<file path="config.mk">
export PLATFORM = asap7
export DESIGN_NAME = adc_capture_engine
export DESIGN_NICKNAME = d
export VERILOG_FILES = /design/src/rtl/adc_capture_engine.sv
export SDC_FILE = /design/constraint.sdc
export NUM_CORES = 1
export LEC_CHECK = 0
export ABC_CLOCK_PERIOD_IN_PS = 455
export BUFFER_PORTS_ARGS = -buffer_cell BUFx4_ASAP7_75t_R
export CORE_ASPECT_RATIO = 1.25
export CORE_UTILIZATION = 35
export CORNER = BC
export CTS_CLUSTER_DIAMETER = 5
export DETAILED_ROUTE_END_ITERATION = 10
export PLACE_DENSITY = 0.5
export SLEW_MARGIN = 5
export SYNTH_ARGS = -nofsm -noshare
export SYNTH_HDL_FRONTEND = slang
export SYNTH_SLANG_ARGS = --single-unit
</file>
<file path="constraint.sdc">
# times in ps, capacitances in fF
create_clock -name I_clk -period 455 [get_ports I_clk]
set_input_delay 91 -clock I_clk [delete_from_list [all_inputs] [get_ports I_clk]]
set_output_delay 91 -clock I_clk [all_outputs]
set_load 5 [all_outputs]
</file>
<file path="src/rtl/adc_capture_engine.sv">
// adc_capture_engine: programmable ADC sample-clock generator, sample capture,
// power-of-two averaging and a first-word-fall-through result FIFO with sticky
// overflow. Everything runs on I_clk.
module adc_capture_engine #(
  parameter int DATA_W  = 12,
  parameter int DIV_W   = 16,
  parameter int FIFO_AW = 4
) (
  input  logic               I_clk,
  input  logic               I_rst,
  input  logic               I_enable,
  input  logic [DATA_W-1:0]  I_adc_data,
  input  logic [DIV_W-1:0]   I_div_setting,
  input  logic [1:0]         I_avg_log2,
  input  logic               I_cfg_valid,
  input  logic               I_rd_ready,
  input  logic               I_clr_overflow,
  output logic               O_adc_clk,
  output logic               O_rd_valid,
  output logic [DATA_W-1:0]  O_rd_data,
  output logic [FIFO_AW:0]   O_fifo_level,
  output logic               O_overflow
);

  localparam int DEPTH = 1 << FIFO_AW;
  localparam int ACC_W = DATA_W + 3;

  typedef enum logic [1:0] {S_IDLE, S_HIGH, S_LOW} state_t;

  state_t             state_q, state_d;
  logic [DIV_W-1:0]   div_cnt_q, div_cnt_d;
  logic [DIV_W-1:0]   n_act_q, pend_n_q;
  logic [1:0]         a_act_q, pend_a_q;
  logic               pend_vld_q;
  logic               adc_clk_q;
  logic               phase_end, strobe, apply_cfg, cfg_take, to_idle;

  logic [DATA_W-1:0]  sample_q;
  logic               sample_vld_q;
  logic [ACC_W-1:0]   acc_q, acc_d, acc_sum;
  logic [3:0]         cnt_q, cnt_d, grp_last;
  logic               push_req;
  logic [DATA_W-1:0]  push_data;

  logic [DATA_W-1:0]  mem [DEPTH];
  logic [FIFO_AW-1:0] wr_ptr_q, rd_ptr_q;
  logic [FIFO_AW:0]   level_q;
  logic               ovf_q;
  logic               full, pop, push_ok, drop;

  // n_act_q is never 0 (0 is mapped to 1 when applied), so N-1 is safe.
  assign phase_end = (div_cnt_q == n_act_q - 1'b1);
  assign cfg_take  = apply_cfg & pend_vld_q;

  // State register plus divider counter and registered sample clock.
  always_ff @(posedge I_clk or posedge I_rst) begin
    if (I_rst) begin
      state_q   <= S_IDLE;
      div_cnt_q <= '0;
      adc_clk_q <= 1'b0;
    end else begin
      state_q   <= state_d;
      div_cnt_q <= div_cnt_d;
      adc_clk_q <= (state_d == S_HIGH);
    end
  end

  // Next-state logic; a period always runs to completion once started.
  always_comb begin
    state_d = state_q;
    unique case (state_q)
      S_IDLE:  if (I_enable)  state_d = S_HIGH;
      S_HIGH:  if (phase_end) state_d = S_LOW;
      S_LOW:   if (phase_end) state_d = I_enable ? S_HIGH : S_IDLE;
      default: state_d = S_IDLE;
    endcase
  end

  // Per-state outputs: divider count, sample strobe and period-boundary events.
  always_comb begin
    div_cnt_d = '0;
    strobe    = 1'b0;
    apply_cfg = 1'b0;
    to_idle   = 1'b0;
    unique case (state_q)
      S_IDLE: apply_cfg = I_enable;
      S_HIGH: begin
        strobe    = phase_end;
        div_cnt_d = phase_end ? '0 : div_cnt_q + 1'b1;
      end
      S_LOW: begin
        div_cnt_d = phase_end ? '0 : div_cnt_q + 1'b1;
        apply_cfg = phase_end;
        to_idle   = phase_end & ~I_enable;
      end
      default: div_cnt_d = '0;
    endcase
  end

  // Pending/active configuration; a strobe arriving on a boundary stays pending.
  always_ff @(posedge I_clk or posedge I_rst) begin
    if (I_rst) begin
      n_act_q    <= DIV_W'(1);
      a_act_q    <= 2'd0;
      pend_n_q   <= '0;
      pend_a_q   <= 2'd0;
      pend_vld_q <= 1'b0;
    end else begin
      if (cfg_take) begin
        n_act_q <= (pend_n_q == '0) ? DIV_W'(1) : pend_n_q;
        a_act_q <= pend_a_q;
      end
      if (I_cfg_valid) begin
        pend_n_q   <= I_div_setting;
        pend_a_q   <= I_avg_log2;
        pend_vld_q <= 1'b1;
      end else if (cfg_take) begin
        pend_vld_q <= 1'b0;
      end
    end
  end

  // Capture ADC data on the last high cycle of the sample clock.
  always_ff @(posedge I_clk or posedge I_rst) begin
    if (I_rst) begin
      sample_q     <= '0;
      sample_vld_q <= 1'b0;
    end else begin
      sample_vld_q <= strobe;
      if (strobe) sample_q <= I_adc_data;
    end
  end

  // Averager: a completed group is pushed even if a clear lands on the same cycle.
  always_comb begin
    grp_last  = (4'd1 << a_act_q) - 4'd1;
    acc_sum   = acc_q + ACC_W'(sample_q);
    push_data = DATA_W'(acc_sum >> a_act_q);
    push_req  = 1'b0;
    acc_d     = acc_q;
    cnt_d     = cnt_q;
    if (sample_vld_q) begin
      if (cnt_q == grp_last) begin
        push_req = 1'b1;
        acc_d    = '0;
        cnt_d    = '0;
      end else begin
        acc_d = acc_sum;
        cnt_d = cnt_q + 4'd1;
      end
    end
    if (to_idle || cfg_take) begin
      acc_d = '0;
      cnt_d = '0;
    end
  end

  // Accumulator and sample-count registers.
  always_ff @(posedge I_clk or posedge I_rst) begin
    if (I_rst) begin
      acc_q <= '0;
      cnt_q <= '0;
    end else begin
      acc_q <= acc_d;
      cnt_q <= cnt_d;
    end
  end

  assign full    = (level_q == (FIFO_AW+1)'(DEPTH));
  assign pop     = (level_q != '0) & I_rd_ready;
  assign push_ok = push_req & (~full | pop);
  assign drop    = push_req & full & ~pop;

  // FIFO storage; contents need no reset because the pointers define validity.
  always_ff @(posedge I_clk) begin
    if (push_ok) mem[wr_ptr_q] <= push_data;
  end

  // FIFO pointers, occupancy and sticky overflow (a new drop beats a clear).
  always_ff @(posedge I_clk or posedge I_rst) begin
    if (I_rst) begin
      wr_ptr_q <= '0;
      rd_ptr_q <= '0;
      level_q  <= '0;
      ovf_q    <= 1'b0;
    end else begin
      if (push_ok) wr_ptr_q <= wr_ptr_q + 1'b1;
      if (pop)     rd_ptr_q <= rd_ptr_q + 1'b1;
      if (push_ok && !pop)      level_q <= level_q + 1'b1;
      else if (!push_ok && pop) level_q <= level_q - 1'b1;
      if (drop)                ovf_q <= 1'b1;
      else if (I_clr_overflow) ovf_q <= 1'b0;
    end
  end

  assign O_adc_clk    = adc_clk_q;
  assign O_rd_valid   = (level_q != '0);
  assign O_rd_data    = O_rd_valid ? mem[rd_ptr_q] : '0;
  assign O_fifo_level = level_q;
  assign O_overflow   = ovf_q;

endmodule

</file>
<file path="asap7_excerpts/config.mk">
# From asap7/config.mk (excerpt)
# A value set with ?= is a default, which the design's own settings replace.
export DONT_USE_CELLS          = *x1p*_ASAP7* *xp*_ASAP7*
export DONT_USE_CELLS          += SDF* ICG*
export PLACE_DENSITY ?= 0.60
export MIN_ROUTING_LAYER       ?= M2
export MIN_CLK_ROUTING_LAYER   ?= M4
export MAX_ROUTING_LAYER       ?= M7
</file>
<file path="asap7_excerpts/tech.lef">
# From asap7/lef/asap7_tech_1x_201209.lef (excerpt)
LAYER M2
  TYPE ROUTING ;
  DIRECTION HORIZONTAL ;
  WIDTH 0.018 ;
  PITCH 0.045 0.036 ;
END M2
LAYER M3
  TYPE ROUTING ;
  DIRECTION VERTICAL ;
  PITCH 0.036 ;
  WIDTH 0.018 ;
END M3
LAYER M4
  TYPE ROUTING ;
  DIRECTION HORIZONTAL ;
  PITCH 0.048 ;
  WIDTH 0.024 ;
END M4
LAYER M5
  TYPE ROUTING ;
  DIRECTION VERTICAL ;
  PITCH 0.048 ;
  WIDTH 0.024 ;
END M5
LAYER M6
  TYPE ROUTING ;
  DIRECTION HORIZONTAL ;
  PITCH 0.064 ;
  WIDTH 0.032 ;
END M6
LAYER M7
  TYPE ROUTING ;
  DIRECTION VERTICAL ;
  PITCH 0.064 ;
  WIDTH 0.032 ;
  TYPE ROUTING ;
  DIRECTION VERTICAL ;
END M7
# From asap7/lef/asap7sc7p5t_28_R_1x_220121a.lef (excerpt)
SITE asap7sc7p5t
  CLASS CORE ;
  SIZE 0.054 BY 0.270 ;
END asap7sc7p5t
</file>
<file path="asap7_excerpts/setRC.tcl">
# From asap7/setRC.tcl (excerpt)
# kohm/um and fF/um, for estimates until the routed wires are extracted.
set_layer_rc -layer M2 -resistance 4.62311E-02 -capacitance 1.84542E-01
set_layer_rc -layer M3 -resistance 3.63251E-02 -capacitance 1.53955E-01
set_layer_rc -layer M4 -resistance 2.03083E-02 -capacitance 1.89434E-01
set_layer_rc -layer M5 -resistance 1.93005E-02 -capacitance 1.71593E-01
set_layer_rc -layer M6 -resistance 1.18619E-02 -capacitance 1.76146E-01
set_layer_rc -layer M7 -resistance 1.25311E-02 -capacitance 1.47030E-01
set_wire_rc -signal -resistance 3.23151E-02 -capacitance 1.73323E-01
set_wire_rc -clock -resistance 5.13971E-02 -capacitance 1.44549E-01
</file>
<file path="asap7_excerpts/cells.lib">
/* An excerpt, not the whole library; the values are those that the flow read. It holds, for a
   selection of cell families, the type with the most instances after synthesis of run 1. It also
   covers part of the worst setup path after layout of run 1. Some of that path's arcs have their
   delay table, with only the index points near the path's slews and loads. All files have the units
   and conditions of the first. Other cells, attributes and tables are omitted. */
/* asap7/lib/NLDM/asap7sc7p5t_INVBUF_RVT_FF_nldm_220122.lib.gz */
library (asap7sc7p5t_INVBUF_RVT_FF_nldm_211120) {
  delay_model : table_lookup;
  capacitive_load_unit (1,ff);
  leakage_power_unit : "1pW";
  time_unit : "1ps";
  voltage_unit : "1V";
  input_threshold_pct_fall : 50;
  input_threshold_pct_rise : 50;
  nom_temperature : 0;
  nom_voltage : 0.77;
  output_threshold_pct_fall : 50;
  output_threshold_pct_rise : 50;
  slew_lower_threshold_pct_fall : 10;
  slew_lower_threshold_pct_rise : 10;
  slew_upper_threshold_pct_fall : 90;
  slew_upper_threshold_pct_rise : 90;
  operating_conditions (PVT_0P77V_0C) {
    process : 1;
    temperature : 0;
    voltage : 0.77;
  }
  lu_table_template (delay_template_7x7_x1) {
    variable_1 : input_net_transition;
    variable_2 : total_output_net_capacitance;
  }
  cell (BUFx2_ASAP7_75t_R) {
    area : 0.0729;
    leakage_power () {
      value : 86.9786;
    }
    pin (Y) {
      direction : output;
      function : "A";
    }
    pin (A) {
      direction : input;
      capacitance : 0.577042;
      rise_capacitance : 0.577042;
      fall_capacitance : 0.576706;
    }
  }
  cell (BUFx6f_ASAP7_75t_R) {
    area : 0.1458;
    pin (Y) {
      direction : output;
      function : "A";
      timing () {
        related_pin : "A";
        timing_sense : positive_unate;
        timing_type : combinational;
        cell_fall (delay_template_7x7_x1) {
          index_1 ("20, 40, 80, 160");
          index_2 ("46.08, 92.16, 184.32");
          values ( \
            "34.9128, 53.1437, 89.5148", \
            "39.6808, 57.9089, 94.2168", \
            "46.4456, 64.7215, 101.006", \
            "55.8543, 74.0139, 110.301" \
          );
        }
      }
    }
    pin (A) {
      direction : input;
      capacitance : 1.33316;
      rise_capacitance : 1.33316;
      fall_capacitance : 1.32962;
    }
  }
  cell (INVx1_ASAP7_75t_R) {
    area : 0.04374;
    leakage_power () {
      value : 32.6162;
    }
    pin (Y) {
      direction : output;
      function : "!A";
    }
    pin (A) {
      direction : input;
      capacitance : 0.683716;
      rise_capacitance : 0.683678;
      fall_capacitance : 0.683716;
    }
  }
}
/* asap7/lib/NLDM/asap7sc7p5t_OA_RVT_FF_nldm_211120.lib.gz */
library (asap7sc7p5t_OA_RVT_FF_nldm_211120) {
  lu_table_template (delay_template_7x7_x1) {
    variable_1 : input_net_transition;
    variable_2 : total_output_net_capacitance;
  }
  cell (OA211x2_ASAP7_75t_R) {
    area : 0.11664;
    pin (Y) {
      direction : output;
      function : "(A1 * B * C) + (A2 * B * C)";
      timing () {
        related_pin : "A1";
        timing_sense : positive_unate;
        timing_type : combinational;
        cell_fall (delay_template_7x7_x1) {
          index_1 ("80, 160, 320");
          index_2 ("1.44, 2.88");
          values ( \
            "35.9326, 38.8888", \
            "45.5305, 48.688", \
            "60.4809, 63.9684" \
          );
        }
      }
    }
    pin (A1) {
      direction : input;
      capacitance : 0.541166;
      rise_capacitance : 0.536639;
      fall_capacitance : 0.541166;
    }
    pin (A2) {
      direction : input;
      capacitance : 0.570419;
      rise_capacitance : 0.570067;
      fall_capacitance : 0.570419;
    }
    pin (B) {
      direction : input;
      capacitance : 0.437017;
      rise_capacitance : 0.437017;
      fall_capacitance : 0.430291;
    }
    pin (C) {
      direction : input;
      capacitance : 0.447261;
      rise_capacitance : 0.447261;
      fall_capacitance : 0.439142;
    }
  }
  cell (OA21x2_ASAP7_75t_R) {
    area : 0.10206;
    leakage_power () {
      value : 118.393;
    }
    pin (Y) {
      direction : output;
      function : "(A1 * B) + (A2 * B)";
    }
    pin (A1) {
      direction : input;
      capacitance : 0.618357;
      rise_capacitance : 0.61012;
      fall_capacitance : 0.618357;
    }
    pin (A2) {
      direction : input;
      capacitance : 0.64849;
      rise_capacitance : 0.64849;
      fall_capacitance : 0.648421;
    }
    pin (B) {
      direction : input;
      capacitance : 0.636321;
      rise_capacitance : 0.636321;
      fall_capacitance : 0.629252;
    }
  }
}
/* asap7/lib/NLDM/asap7sc7p5t_SIMPLE_RVT_FF_nldm_211120.lib.gz */
library (asap7sc7p5t_SIMPLE_RVT_FF_nldm_250407) {
  lu_table_template (delay_template_7x7) {
    variable_1 : input_net_transition;
    variable_2 : total_output_net_capacitance;
  }
  cell (NAND2x1_ASAP7_75t_R) {
    area : 0.08748;
    cell_leakage_power : 73.0228;
    leakage_power () {
      value : 73.0228;
    }
    pin (Y) {
      direction : output;
      function : "(!A) + (!B)";
    }
    pin (A) {
      direction : input;
      capacitance : 1.07898;
      rise_capacitance : 1.07898;
      fall_capacitance : 1.04531;
    }
    pin (B) {
      direction : input;
      capacitance : 1.08055;
      rise_capacitance : 1.07894;
      fall_capacitance : 1.08055;
    }
  }
  cell (OR3x1_ASAP7_75t_R) {
    area : 0.08748;
    pin (Y) {
      direction : output;
      function : "(A) + (B) + (C)";
      timing () {
        related_pin : "B";
        timing_sense : positive_unate;
        timing_type : combinational;
        cell_fall (delay_template_7x7) {
          index_1 ("5, 10, 20");
          index_2 ("0.72, 1.44");
          values ( \
            "19.2169, 21.7814", \
            "20.2748, 22.8326", \
            "22.4748, 25.0305" \
          );
        }
      }
    }
    pin (A) {
      direction : input;
      capacitance : 0.653695;
      rise_capacitance : 0.653695;
      fall_capacitance : 0.652467;
    }
    pin (B) {
      direction : input;
      capacitance : 0.613187;
      rise_capacitance : 0.60146;
      fall_capacitance : 0.613187;
    }
    pin (C) {
      direction : input;
      capacitance : 0.646268;
      rise_capacitance : 0.633163;
      fall_capacitance : 0.646268;
    }
  }
}
/* asap7/lib/NLDM/asap7sc7p5t_SEQ_RVT_FF_nldm_220123.lib */
library (asap7sc7p5t_SEQ_RVT_FF_nldm_220123) {
  lu_table_template (delay_template_7x7) {
    variable_1 : input_net_transition;
    variable_2 : total_output_net_capacitance;
  }
  cell (DFFASRHQNx1_ASAP7_75t_R) {
    area : 0.37908;
    pin (QN) {
      direction : output;
      function : "IQN";
      timing () {
        related_pin : "CLK";
        timing_sense : non_unate;
        timing_type : rising_edge;
        cell_fall (delay_template_7x7) {
          index_1 ("5, 10");
          index_2 ("1.44, 2.88, 5.76");
          values ( \
            "40.4407, 46.7566, 56.3899", \
            "41.9779, 48.2945, 57.9249" \
          );
        }
      }
    }
    pin (CLK) {
      direction : input;
      capacitance : 0.503152;
      rise_capacitance : 0.503152;
      fall_capacitance : 0.502958;
    }
    pin (D) {
      direction : input;
      capacitance : 0.623429;
      rise_capacitance : 0.623429;
      fall_capacitance : 0.620511;
    }
    pin (RESETN) {
      direction : input;
      capacitance : 0.802909;
      rise_capacitance : 0.802909;
      fall_capacitance : 0.800303;
    }
    pin (SETN) {
      direction : input;
      capacitance : 1.16446;
      rise_capacitance : 1.16211;
      fall_capacitance : 1.16446;
    }
    ff (IQN,IQNN) {
      clear : "!SETN";
      clocked_on : "CLK";
      next_state : "!D";
      preset : "!RESETN";
    }
  }
  cell (DFFHQNx1_ASAP7_75t_R) {
    area : 0.2916;
    leakage_power () {
      value : 150.698;
    }
    pin (QN) {
      direction : output;
      function : "IQN";
    }
    pin (CLK) {
      direction : input;
      capacitance : 0.52201;
      rise_capacitance : 0.517449;
      fall_capacitance : 0.52201;
    }
    pin (D) {
      direction : input;
      capacitance : 0.62135;
      rise_capacitance : 0.62135;
      fall_capacitance : 0.619256;
    }
    ff (IQN,IQNN) {
      clocked_on : "CLK";
      next_state : "!D";
    }
  }
}
</file>
# [Use of the excerpt's cells after synthesis of run 1]
[synth_cells_by_type] cell="NAND2x1" n=280 area_um2=24.494
[synth_cells_by_type] cell="DFFHQNx1" n=192 area_um2=55.987
[synth_cells_by_type] cell="INVx1" n=180 area_um2=7.873
[synth_cells_by_type] cell="OA21x2" n=162 area_um2=16.534
[synth_cells_by_type] cell="BUFx2" n=131 area_um2=9.550
[synth_cells_by_type] cell="OA211x2" n=123 area_um2=14.347
[synth_cells_by_type] cell="DFFASRHQNx1" n=101 area_um2=38.287
[synth_cells_by_type] cell="OR3x1" n=52 area_um2=4.549
[synth_cells_by_type] cell="BUFx6f" n=6 area_um2=0.875
[synth_cells_by_type] cell="types not in the excerpt (41)" n=610 area_um2=74.854
[synth_cells_by_type] cell="all cells" n=1837 area_um2=247.350

# [Slew, load and delay along the final worst setup path of run 1]
# Extracted parasitics: loads include the wires, and delays are computed at the effective capacitance, not at the whole load.
[layout_path_start] path_type="register to output" launch_clk_at_ps=73.8
[layout_path_arcs] cell="DFFASRHQNx1" arc="CLK -> QN" edge_in_out="rise -> fall" input_wire_delay_ps=0.0 input_slew_ps=10.0 output_load_fF=5.56 arc_delay_ps=56.8 t_out_ps=130.6
[layout_path_arcs] cell="BUFx6f" arc="A -> Y" edge_in_out="fall -> fall" input_wire_delay_ps=1.1 input_slew_ps=41.2 output_load_fF=68.66 arc_delay_ps=27.6 t_out_ps=159.3
[layout_path_arcs] cell="OA211x2" arc="A1 -> Y" edge_in_out="fall -> fall" input_wire_delay_ps=49.7 input_slew_ps=161.5 output_load_fF=1.02 arc_delay_ps=44.7 t_out_ps=253.7
[layout_path_arcs] cell="OR3x1" arc="B -> Y" edge_in_out="fall -> fall" input_wire_delay_ps=0.1 input_slew_ps=12.5 output_load_fF=1.10 arc_delay_ps=22.1 t_out_ps=275.9
[layout_path_arcs] cell="OA211x2" arc="B -> Y" edge_in_out="fall -> fall" input_wire_delay_ps=0.2 input_slew_ps=11.5 output_load_fF=1.92 arc_delay_ps=28.5 t_out_ps=304.6
[layout_path_arcs] cell="OA21x2" arc="A2 -> Y" edge_in_out="fall -> fall" input_wire_delay_ps=0.3 input_slew_ps=12.6 output_load_fF=0.70 arc_delay_ps=17.8 t_out_ps=322.7
[layout_path_arcs] cell="BUFx4" arc="A -> Y" edge_in_out="fall -> fall" input_wire_delay_ps=0.1 input_slew_ps=7.4 output_load_fF=5.47 arc_delay_ps=21.6 t_out_ps=344.4
[layout_capture] t_arrival_ps=345.2 required_time_ps=364.0 slack_ps=18.8

==> flow_summary.yaml, run 1 <==
power_and_ir_drop:
  p_per_area_nw_per_um2: 13300
  p_leak_nw: 180
  total_power_mw: 3.69
  ir_drop_mv: 5.57
floorplan:
  num_io_pins: 56
  start_util_pct: 35.5
  core_um2: 698
  die_w_um: 25.8
  die_h_um: 31.7
  rows: 109
  die-area_um2: 818
cts:
  cts_hold_buf: 0
  cts_repair_resize_count: 0
  cts_buffers: 49
  postCtsSetupRepairBufs: 0
  cts.sinks: 293
  clkTransAtPathRegs_ps: 10
  clock_latency_ps: 75
  cts_tree: "done"
  htreeDepth: 2
  cts_buffer_depth: 3
  cts-root-buf: "BUFx8"
detailed_routing:
  vias: 16527
  wl_m4_um: 274
  routed_wl_mm: 5.54
  wl_per_cell_um: 2.54
  vias_per_cell: 7.58
  m3_length_mm: 2.88
  drc_errors: 0
  drt_iter0_drc: 364
  ant_nets: 0
  drtPass1Iterations: 4
  wl_m2_mm: 2.24
critical_path:
  cpMostUsedCell: "OA211x2"
  setup.worst_path.class: "reg -> out"
  required_ps: 364
  cp-end-kind: "output port"
  crit_chain: "BUFx6f -> OA211x2 -> OR3x1 -> OA211x2 -> OA21x2 -> BUFx4"
  start_kind: "register"
  slowest_stage: "DFFASRHQNx1"
  cp_slowest_stage_delay_ps: 57
  critPathMaxFanout: 72
  arrival_ps: 345
grt:
  first_global_vias: 15317
  gr-usage-all-layers_pct: 8.04
  grt_max_degree: 73
  grt_pass1_wl_mm: 8.45
  grt.overflow.total: 0
sta:
  slew_violations: 0
  fin_crit_sh_pct: 95.9
  tightest_slew_ps: 224
  relSlewSlack_pct: 30.0
  tns_ps: 0
  setup_violations: 0
  min_period_ps: 436
  finClkSkew_ps: 8.58
  fmax_mhz: 2290
  hold_viol_final: 0
  rsz0062_at_grt: "no"
finish:
  diodes: 0
  syn_to_final_growth_pct: 11.9
  nets: 1961
  layout-drive-gt1-share_pct: 36.2
  fin_util_pct: 39.7
synthesis:
  synth_seq_cells: 293
  ys.flop_type: "DFFHQNx1"
  synth_top_cell_by_area: "DFFHQNx1"
  ys_seq_area_share_pct: 38.1
  synthTopCellsByCount: "NAND2x1 (280), DFFHQNx1 (192), INVx1 (180), OA21x2 (162), BUFx2 (131)"
  synth_warnings: 1
  ys_top_cells_by_area: "DFFHQNx1 (23%), DFFASRHQNx1 (15%), NAND2x1 (9.9%), OA21x2 (6.7%), OA211x2 (5.8%)"
  synth_most_common_cell: "NAND2x1"
  syn_inst: 1837
  async_flop_share_pct: 34.5
  synth_area_per_cell_um2: 0.135
  syn_area_um2: 247
  yosysUniqueCellTypes: 50
  synth_top_area_share_pct: 22.6
placement:
  portBuffers: 55
  gp_congestion: 0.543
  dpl.hpwl_mm: 3.73
job:
  max_cap_viol_count: 0
status:
  status: "complete, no violations"
worst_hold_path:
  hold_path_class: "in -> reg"
-- sequential cells by signal, indices dropped and copies added (netlist names) --
signal / flops
mem: 192
div_cnt_q: 16
n_act_q: 16
pend_n_q: 16
acc_q: 15
sample_q: 12
O_fifo_level: 5
cnt_q: 4
rd_ptr_q: 4
wr_ptr_q: 4
a_act_q: 2
pend_a_q: 2
state_q: 2
O_overflow: 1
pend_vld_q: 1
sample_vld_q: 1
-- layout by cell type (no fill, tap or decap), types with 5 or more instances in the layout --
cell type    Yosys  layout
XNOR2x2         33      33
AND2x2          79      79
OR3x1           52      52
AO32x1           7       7
AO22x1          13      13
OA22x2           5       5
BUFx4            0      55
AND4x1          32      32
OA21x2         162     162
AND3x1          51      51
XOR2x2          22      22
OA211x2        123     123
BUFx8            0       5
AO21x1          81      81
AOI221x1         7       7
AOI22x1         20      20
INVx3            0       6
OA221x2          6       6
BUFx2          131       5
BUFx16f          0      45
OR5x1           13      13
INVx1          180     179
NOR2x1          34      34
DFFHQNx1       192     192
NOR3x1           7       7
NAND3x1          5       5
AOI21x1         14      14
MAJx2            7       7
DFFASRHQNx1    101     101
BUFx3           14      28
INVx5            0       6
OR2x2           25      25
NAND2x1        280     280
AO31x2          20      20
TIEHIx1          1     101
OAI21x1         13      13
AND5x1           9       9
OR4x1           26      26
OA31x2          33      33
-- per-stage QoR --
stage          std cells  hold WS, ps  instance area, um2  worst slack [ps]
3_5_place_dp        2088         40.3                 254              97.7
5_1_grt             2179         22.9                 277              13.2
3_3_place_gp        2088         39.6                 254               101
4_1_cts             2179         23.7                 277              27.5
2_1_floorplan       1937         37.0                 252               100
6_report            2179         28.9                 277              18.8
-- metal layers --
metal	global-route usage, %	up-vias	part of all wire (%)
M7	0	-	0
M6	0	0	0
M5	1.79	0	2.5
M4	1.62	107	5.0
M3	17.6	531	52
M2	17.8	9499	40
M1	-	6390	-
-- report_power, final --
group          internal (mW)  switching [mW]
Combinational          0.501           0.517
Sequential             0.923          0.0277
Clock                   1.12           0.600
-- final cells by class --
class	instances	area, um2
tie	101	4.42
sequential	293	94.3
inverter	181	7.95
multi-input combinational	1208	133
tap	218	6.36
clock buffer	63	17.4
clock inverter	28	5.04
timing repair buffer	87	8.65
fill	3381	421
-- final timing paths --
path	start	to	slack [ps]	cells after the start
worst max-delay path	rd_ptr_q[1]	O_rd_data[4]	19	6
worst min-delay path	I_clr_overflow	O_overflow	29	2
worst max register to register	a_act_q[0]	mem[3][7]	98	9
worst min register to register	pend_a_q[0]	a_act_q[0]	36	1
max in group asynchronous	I_rst	a_act_q[1]	301	3
min in group asynchronous	I_rst	div_cnt_q[3]	51	2
-- kinds of logic (layout without fill, tap and decap cells) --
family,count (synthesis),after routing,synth area share (%)
AND/OR/NAND/NOR,620,620,23.1
XOR/XNOR,57,57,3.71
buffers and inverters,335,359,8.18
flip-flops,293,293,38.1
other,1,101,0.0177
adder cells (fa/ha/maj),11,11,0.701
AO/OA/AOI/OAI,520,520,26.2
-- worst max-delay path, delay by kind of cell (launching register included) --
kind,cells,cell delay (ps)
simple gates,1,22
compound gates,3,91
buf+inv,2,49
flops,1,57
(Power assumes the default switching activity.)
==> run 2, diff against run 1 <==
- CTS_BUF_LIST: default -> BUFx8_ASAP7_75t_R
- SKIP_CTS_REPAIR_TIMING: default -> 1
==> flow_summary.yaml, run 2 (synthesized netlist as in run 1, its figures left out) <==
status:
  status: "complete, no violations"
floorplan:
  start_util_pct: 35.5
  die_h_um: 31.7
  core_um2: 698
  rows: 109
  die_w_um: 25.8
  num_io_pins: 56
  die-area_um2: 818
critical_path:
  critPathMaxFanout: 72
  slowest_stage: "DFFASRHQNx1"
  arrival_ps: 335
  cpMostUsedCell: "OA211x2"
  setup.worst_path.class: "reg -> out"
  cp_slowest_stage_delay_ps: 57
  r2r_slack_ps: 101
  required_ps: 364
  cp-end-kind: "output port"
  crit_chain: "BUFx6f -> OA211x2 -> OR3x1 -> OA211x2 -> OA21x2 -> BUFx4"
  start_kind: "register"
power_and_ir_drop:
  p_per_area_nw_per_um2: 11200
  p_switching_uw: 978
  power.internal_mw: 2.00
  ir_drop_mv: 4.35
  switching_share_pct: 32.8
  p_leak_nw: 170
  p_comb_share_pct: 34.1
  total_power_mw: 2.98
  p_seq_share_pct: 31.8
  clockPowerShare_pct: 34.1
sta:
  hold_viol_final: 0
  tns_ps: 0
  relSlewSlack_pct: 30.5
  fmax_mhz: 2350
  min_period_ps: 426
  setup_violations: 0
  rsz0062_at_grt: "no"
  fin_crit_sh_pct: 93.7
  layout_setup_ws_ps: 28.8
  finClkSkew_ps: 5.33
  tightest_slew_ps: 222
  slew_violations: 0
grt:
  first_global_vias: 15259
  grt_pass1_wl_mm: 8.42
  gr-usage-all-layers_pct: 8.02
  grt_max_degree: 73
  grt.overflow.total: 0
placement:
  portBuffers: 55
  dp.cells: 2088
  post-place-ws_ps: 97.7
  dpl.hpwl_mm: 3.73
  gp_congestion: 0.543
detailed_routing:
  drc_errors: 0
  wl_m2_mm: 2.24
  ant_nets: 0
  wl_m4_um: 280
  vias: 16431
  drt_iter0_drc: 315
  drtPass1Iterations: 4
  routed_wl_mm: 5.52
  vias_per_cell: 7.55
  m3_length_mm: 2.87
  wl_per_cell_um: 2.54
cts:
  clkTransAtPathRegs_ps: 12
  htreeDepth: 2
  cts.sinks: 293
  clock_latency_ps: 66
  cts_buffers: 49
  cts-root-buf: "BUFx8"
  cts_buffer_depth: 3
  cts_tree: "done"
finish:
  syn_to_final_growth_pct: 7.75
  multiInputGateArea_um2: 133
  fillCellCount: 3433
  diodes: 0
  nets: 1961
  largest_reg_flops: 192
  layout_common_cells: "NAND2x1 (280), DFFHQNx1 (192), INVx1 (187)"
  layout-drive-gt1-share_pct: 35.7
  regMostFlops: "mem"
  fin_util_pct: 38.2
  register_area_um2: 94.3
  final_common_cell: "NAND2x1"
  fin_cells: 2177
job:
  max_cap_viol_count: 0
worst_hold_path:
  hold_path_class: "in -> reg"
==> run 2: cell types whose count changed in the layout (fill, tap and decap cells not counted), sizes merged <==
cell and change:
CKINVDC -10, BUF -7, INV +15
==> run 2: path summary, 6_finish.rpt <==
| kind | end | cells after the start | start |
|---|---|---|---|
| worst max-delay path | O_rd_data[4] | 6 | rd_ptr_q[1] |
| worst min-delay path | O_overflow | 2 | I_clr_overflow |
| worst max register to register | mem[0][7] | 8 | a_act_q[0] |
| worst min register to register | a_act_q[0] | 1 | pend_a_q[0] |
| max in group asynchronous | n_act_q[6] | 3 | I_rst |
| min in group asynchronous | rd_ptr_q[0] | 2 | I_rst |
==> run 2: layout make-up <==
cell class	count	share of cell area (%)
multi-input cells	1208	49.8
clock buffers	56	3.68
well taps	218	2.39
repair buffers	87	3.24
inverters	181	2.98
tie cells	101	1.66
flip-flops and latches	293	35.4
clock inverters	33	0.848
==> run 2: power by group through the flow <==
| stage | clock (mW) | sequential, mW | combinational (mW) |
|---|---|---|---|
| detailed placement | 0 | 0.972 | 1.01 |
| finish | 1.02 | 0.947 | 1.02 |
| global placement | 0 | 0.972 | 1.01 |
| global route | 1.07 | 0.949 | 1.06 |
| floorplan | 0 | 0.970 | 0.809 |
| CTS | 1.03 | 0.948 | 1.01 |
==> run 2: routing by layer <==
metal	part of all wire, %	global-route usage, %	up-vias
M1	-	-	6388
M2	41	17.8	9421
M3	52	17.5	520
M4	5.1	1.69	102
M5	2.2	1.68	0
M6	0	0	0
M7	0	0	-
==> run 2: stage by stage <==
step / cell area, um2 / hold slack (ps)
after floorplan: 252 / 37.0
after global placement: 254 / 39.6
after detailed placement: 254 / 40.3
after global routing: 267 / 29.7
final: 267 / 36.3
after CTS: 267 / 30.2
==> run 2: critical path: cells and delay by family (launching register included) <==
| kind | cells | cell delay [ps] |
|---|---|---|
| compound gates | 3 | 90 |
| buf+inv | 2 | 49 |
| flops | 1 | 57 |
| simple gates | 1 | 21 |
==> run 3, diff against run 2 <==
- CORE_MARGIN: default -> 1
- PLACE_DENSITY: 0.5 -> 0.53
==> flow_summary.yaml, run 3 (synthesized netlist as in run 1, its figures left out) <==
finish:
  nets: 1957
  largest_reg_flops: 192
  final_common_cell: "NAND2x1"
  syn_to_final_growth_pct: 7.76
  regMostFlops: "mem"
  layout-drive-gt1-share_pct: 35.6
  diodes: 0
  layout_common_cells: "NAND2x1 (280), DFFHQNx1 (192), INVx1 (185)"
placement:
  gp_congestion: 0.547
  portBuffers: 55
  dpl.hpwl_mm: 3.75
cts:
  cts-root-buf: "BUFx8"
  clkTransAtPathRegs_ps: 12
  cts_tree: "done"
  clock_latency_ps: 67
  htreeDepth: 2
  cts.sinks: 293
  cts_buffer_depth: 3
  cts_buffers: 47
critical_path:
  r2r_slack_ps: 80
  start_kind: "register"
  rr_worst_depth: 11
  setup.worst_path.class: "reg -> out"
  arrival_ps: 337
  r2r-end: "mem[12][8]"
  required_ps: 364
  r2r_start: "sample_q[0]"
  cp-end-kind: "output port"
  critPathMaxFanout: 68
floorplan:
  die_w_um: 25.8
  core_um2: 698
  start_util_pct: 35.5
  num_io_pins: 56
  die-area_um2: 818
  rows: 109
  die_h_um: 31.7
job:
  max_cap_viol_count: 0
detailed_routing:
  top_layer_used: "M6"
  ant_nets: 0
  wl_m4_um: 334
  drc_errors: 0
  m3_length_mm: 2.86
  routed_wl_mm: 5.57
  vias: 16830
  wl_per_cell_um: 2.56
  wl_m2_mm: 2.24
  drt_iter0_drc: 382
  vias_per_cell: 7.75
  drtPass1Iterations: 5
grt:
  grt_max_degree: 69
  grt_pass1_wl_mm: 8.45
  grt.overflow.total: 0
  gr-usage-all-layers_pct: 8.10
  first_global_vias: 15022
sta:
  slew_violations: 0
  relSlewSlack_pct: 29.8
  whs_ps: 35.4
  rsz0062_at_grt: "no"
  fin_crit_sh_pct: 94.1
  tightest_slew_ps: 225
  tns_ps: 0
  finClkSkew_ps: 5.91
  hold_viol_final: 0
  setup_violations: 0
  fmax_mhz: 2340
  min_period_ps: 428
status:
  status: "complete, no violations"
worst_hold_path:
  hold_path.startpoint: "I_clr_overflow"
  min_to: "O_overflow"
  hold_path_class: "in -> reg"
  min_path_cells: 2
power_and_ir_drop:
  p_per_area_nw_per_um2: 11200
  ir_drop_mv: 3.69
  p_leak_nw: 170
run 3: layer usage:
metal / global-route usage (%) / vias to the layer above
M7: 0 / -
M6: 0 / 0
M5: 1.73 / 2
M4: 1.93 / 107
M3: 17.4 / 625
M2: 18.2 / 9716
M1: - / 6380
run 3: worst max-delay path by stage:
stage                start      endpoint  slack [ps]
3_5_place_dp   sample_q[0]    mem[12][8]          79
6_report       rd_ptr_q[1]  O_rd_data[0]          27
3_3_place_gp   sample_q[0]    mem[14][8]          80
4_1_cts        rd_ptr_q[1]  O_rd_data[2]          44
2_1_floorplan        I_rst    n_act_q[0]         100
5_1_grt        rd_ptr_q[1]  O_rd_data[0]          26
run 3: report_power, final:
part           total (mW)  internal [mW]  switching, mW
clock                1.02          0.571          0.450
sequential          0.949          0.919         0.0303
combinational        1.01          0.498          0.514
run 3: layout make-up:
type | count | area, um2
fillers | 3373 | 431
multi-input cells | 1208 | 133
flip-flops and latches | 293 | 94.3
clock buffers | 54 | 9.45
repair buffers | 85 | 8.53
inverters | 181 | 7.95
well taps | 218 | 6.36
tie cells | 101 | 4.42
clock inverters | 31 | 2.76
run 3: worst max-delay path, cell delays in order (launching register included):
cell and delay, ps:
DFFASRHQNx1 61, BUFx6f 28, NAND2x1 31, OA211x2 23, OR3x1 13, AND3x1 22
OA21x2 19, BUFx4 21
run 3: stage by stage:
| stage | power, mW | setup WS [ps] | instance area, um2 | utilization [%] | instances |
|---|---|---|---|---|---|
| floorplan | 1.78 | 100 | 252 | - | 1937 |
| finish | 2.98 | 26.9 | 267 | 38.2 | 2171 |
| global route | 3.07 | 26.1 | 267 | 38.2 | 2171 |
| global placement | 1.98 | 79.9 | 254 | 36.5 | 2086 |
| CTS | 2.99 | 43.9 | 267 | 38.2 | 2171 |
| detailed placement | 1.99 | 79.3 | 254 | 36.5 | 2086 |
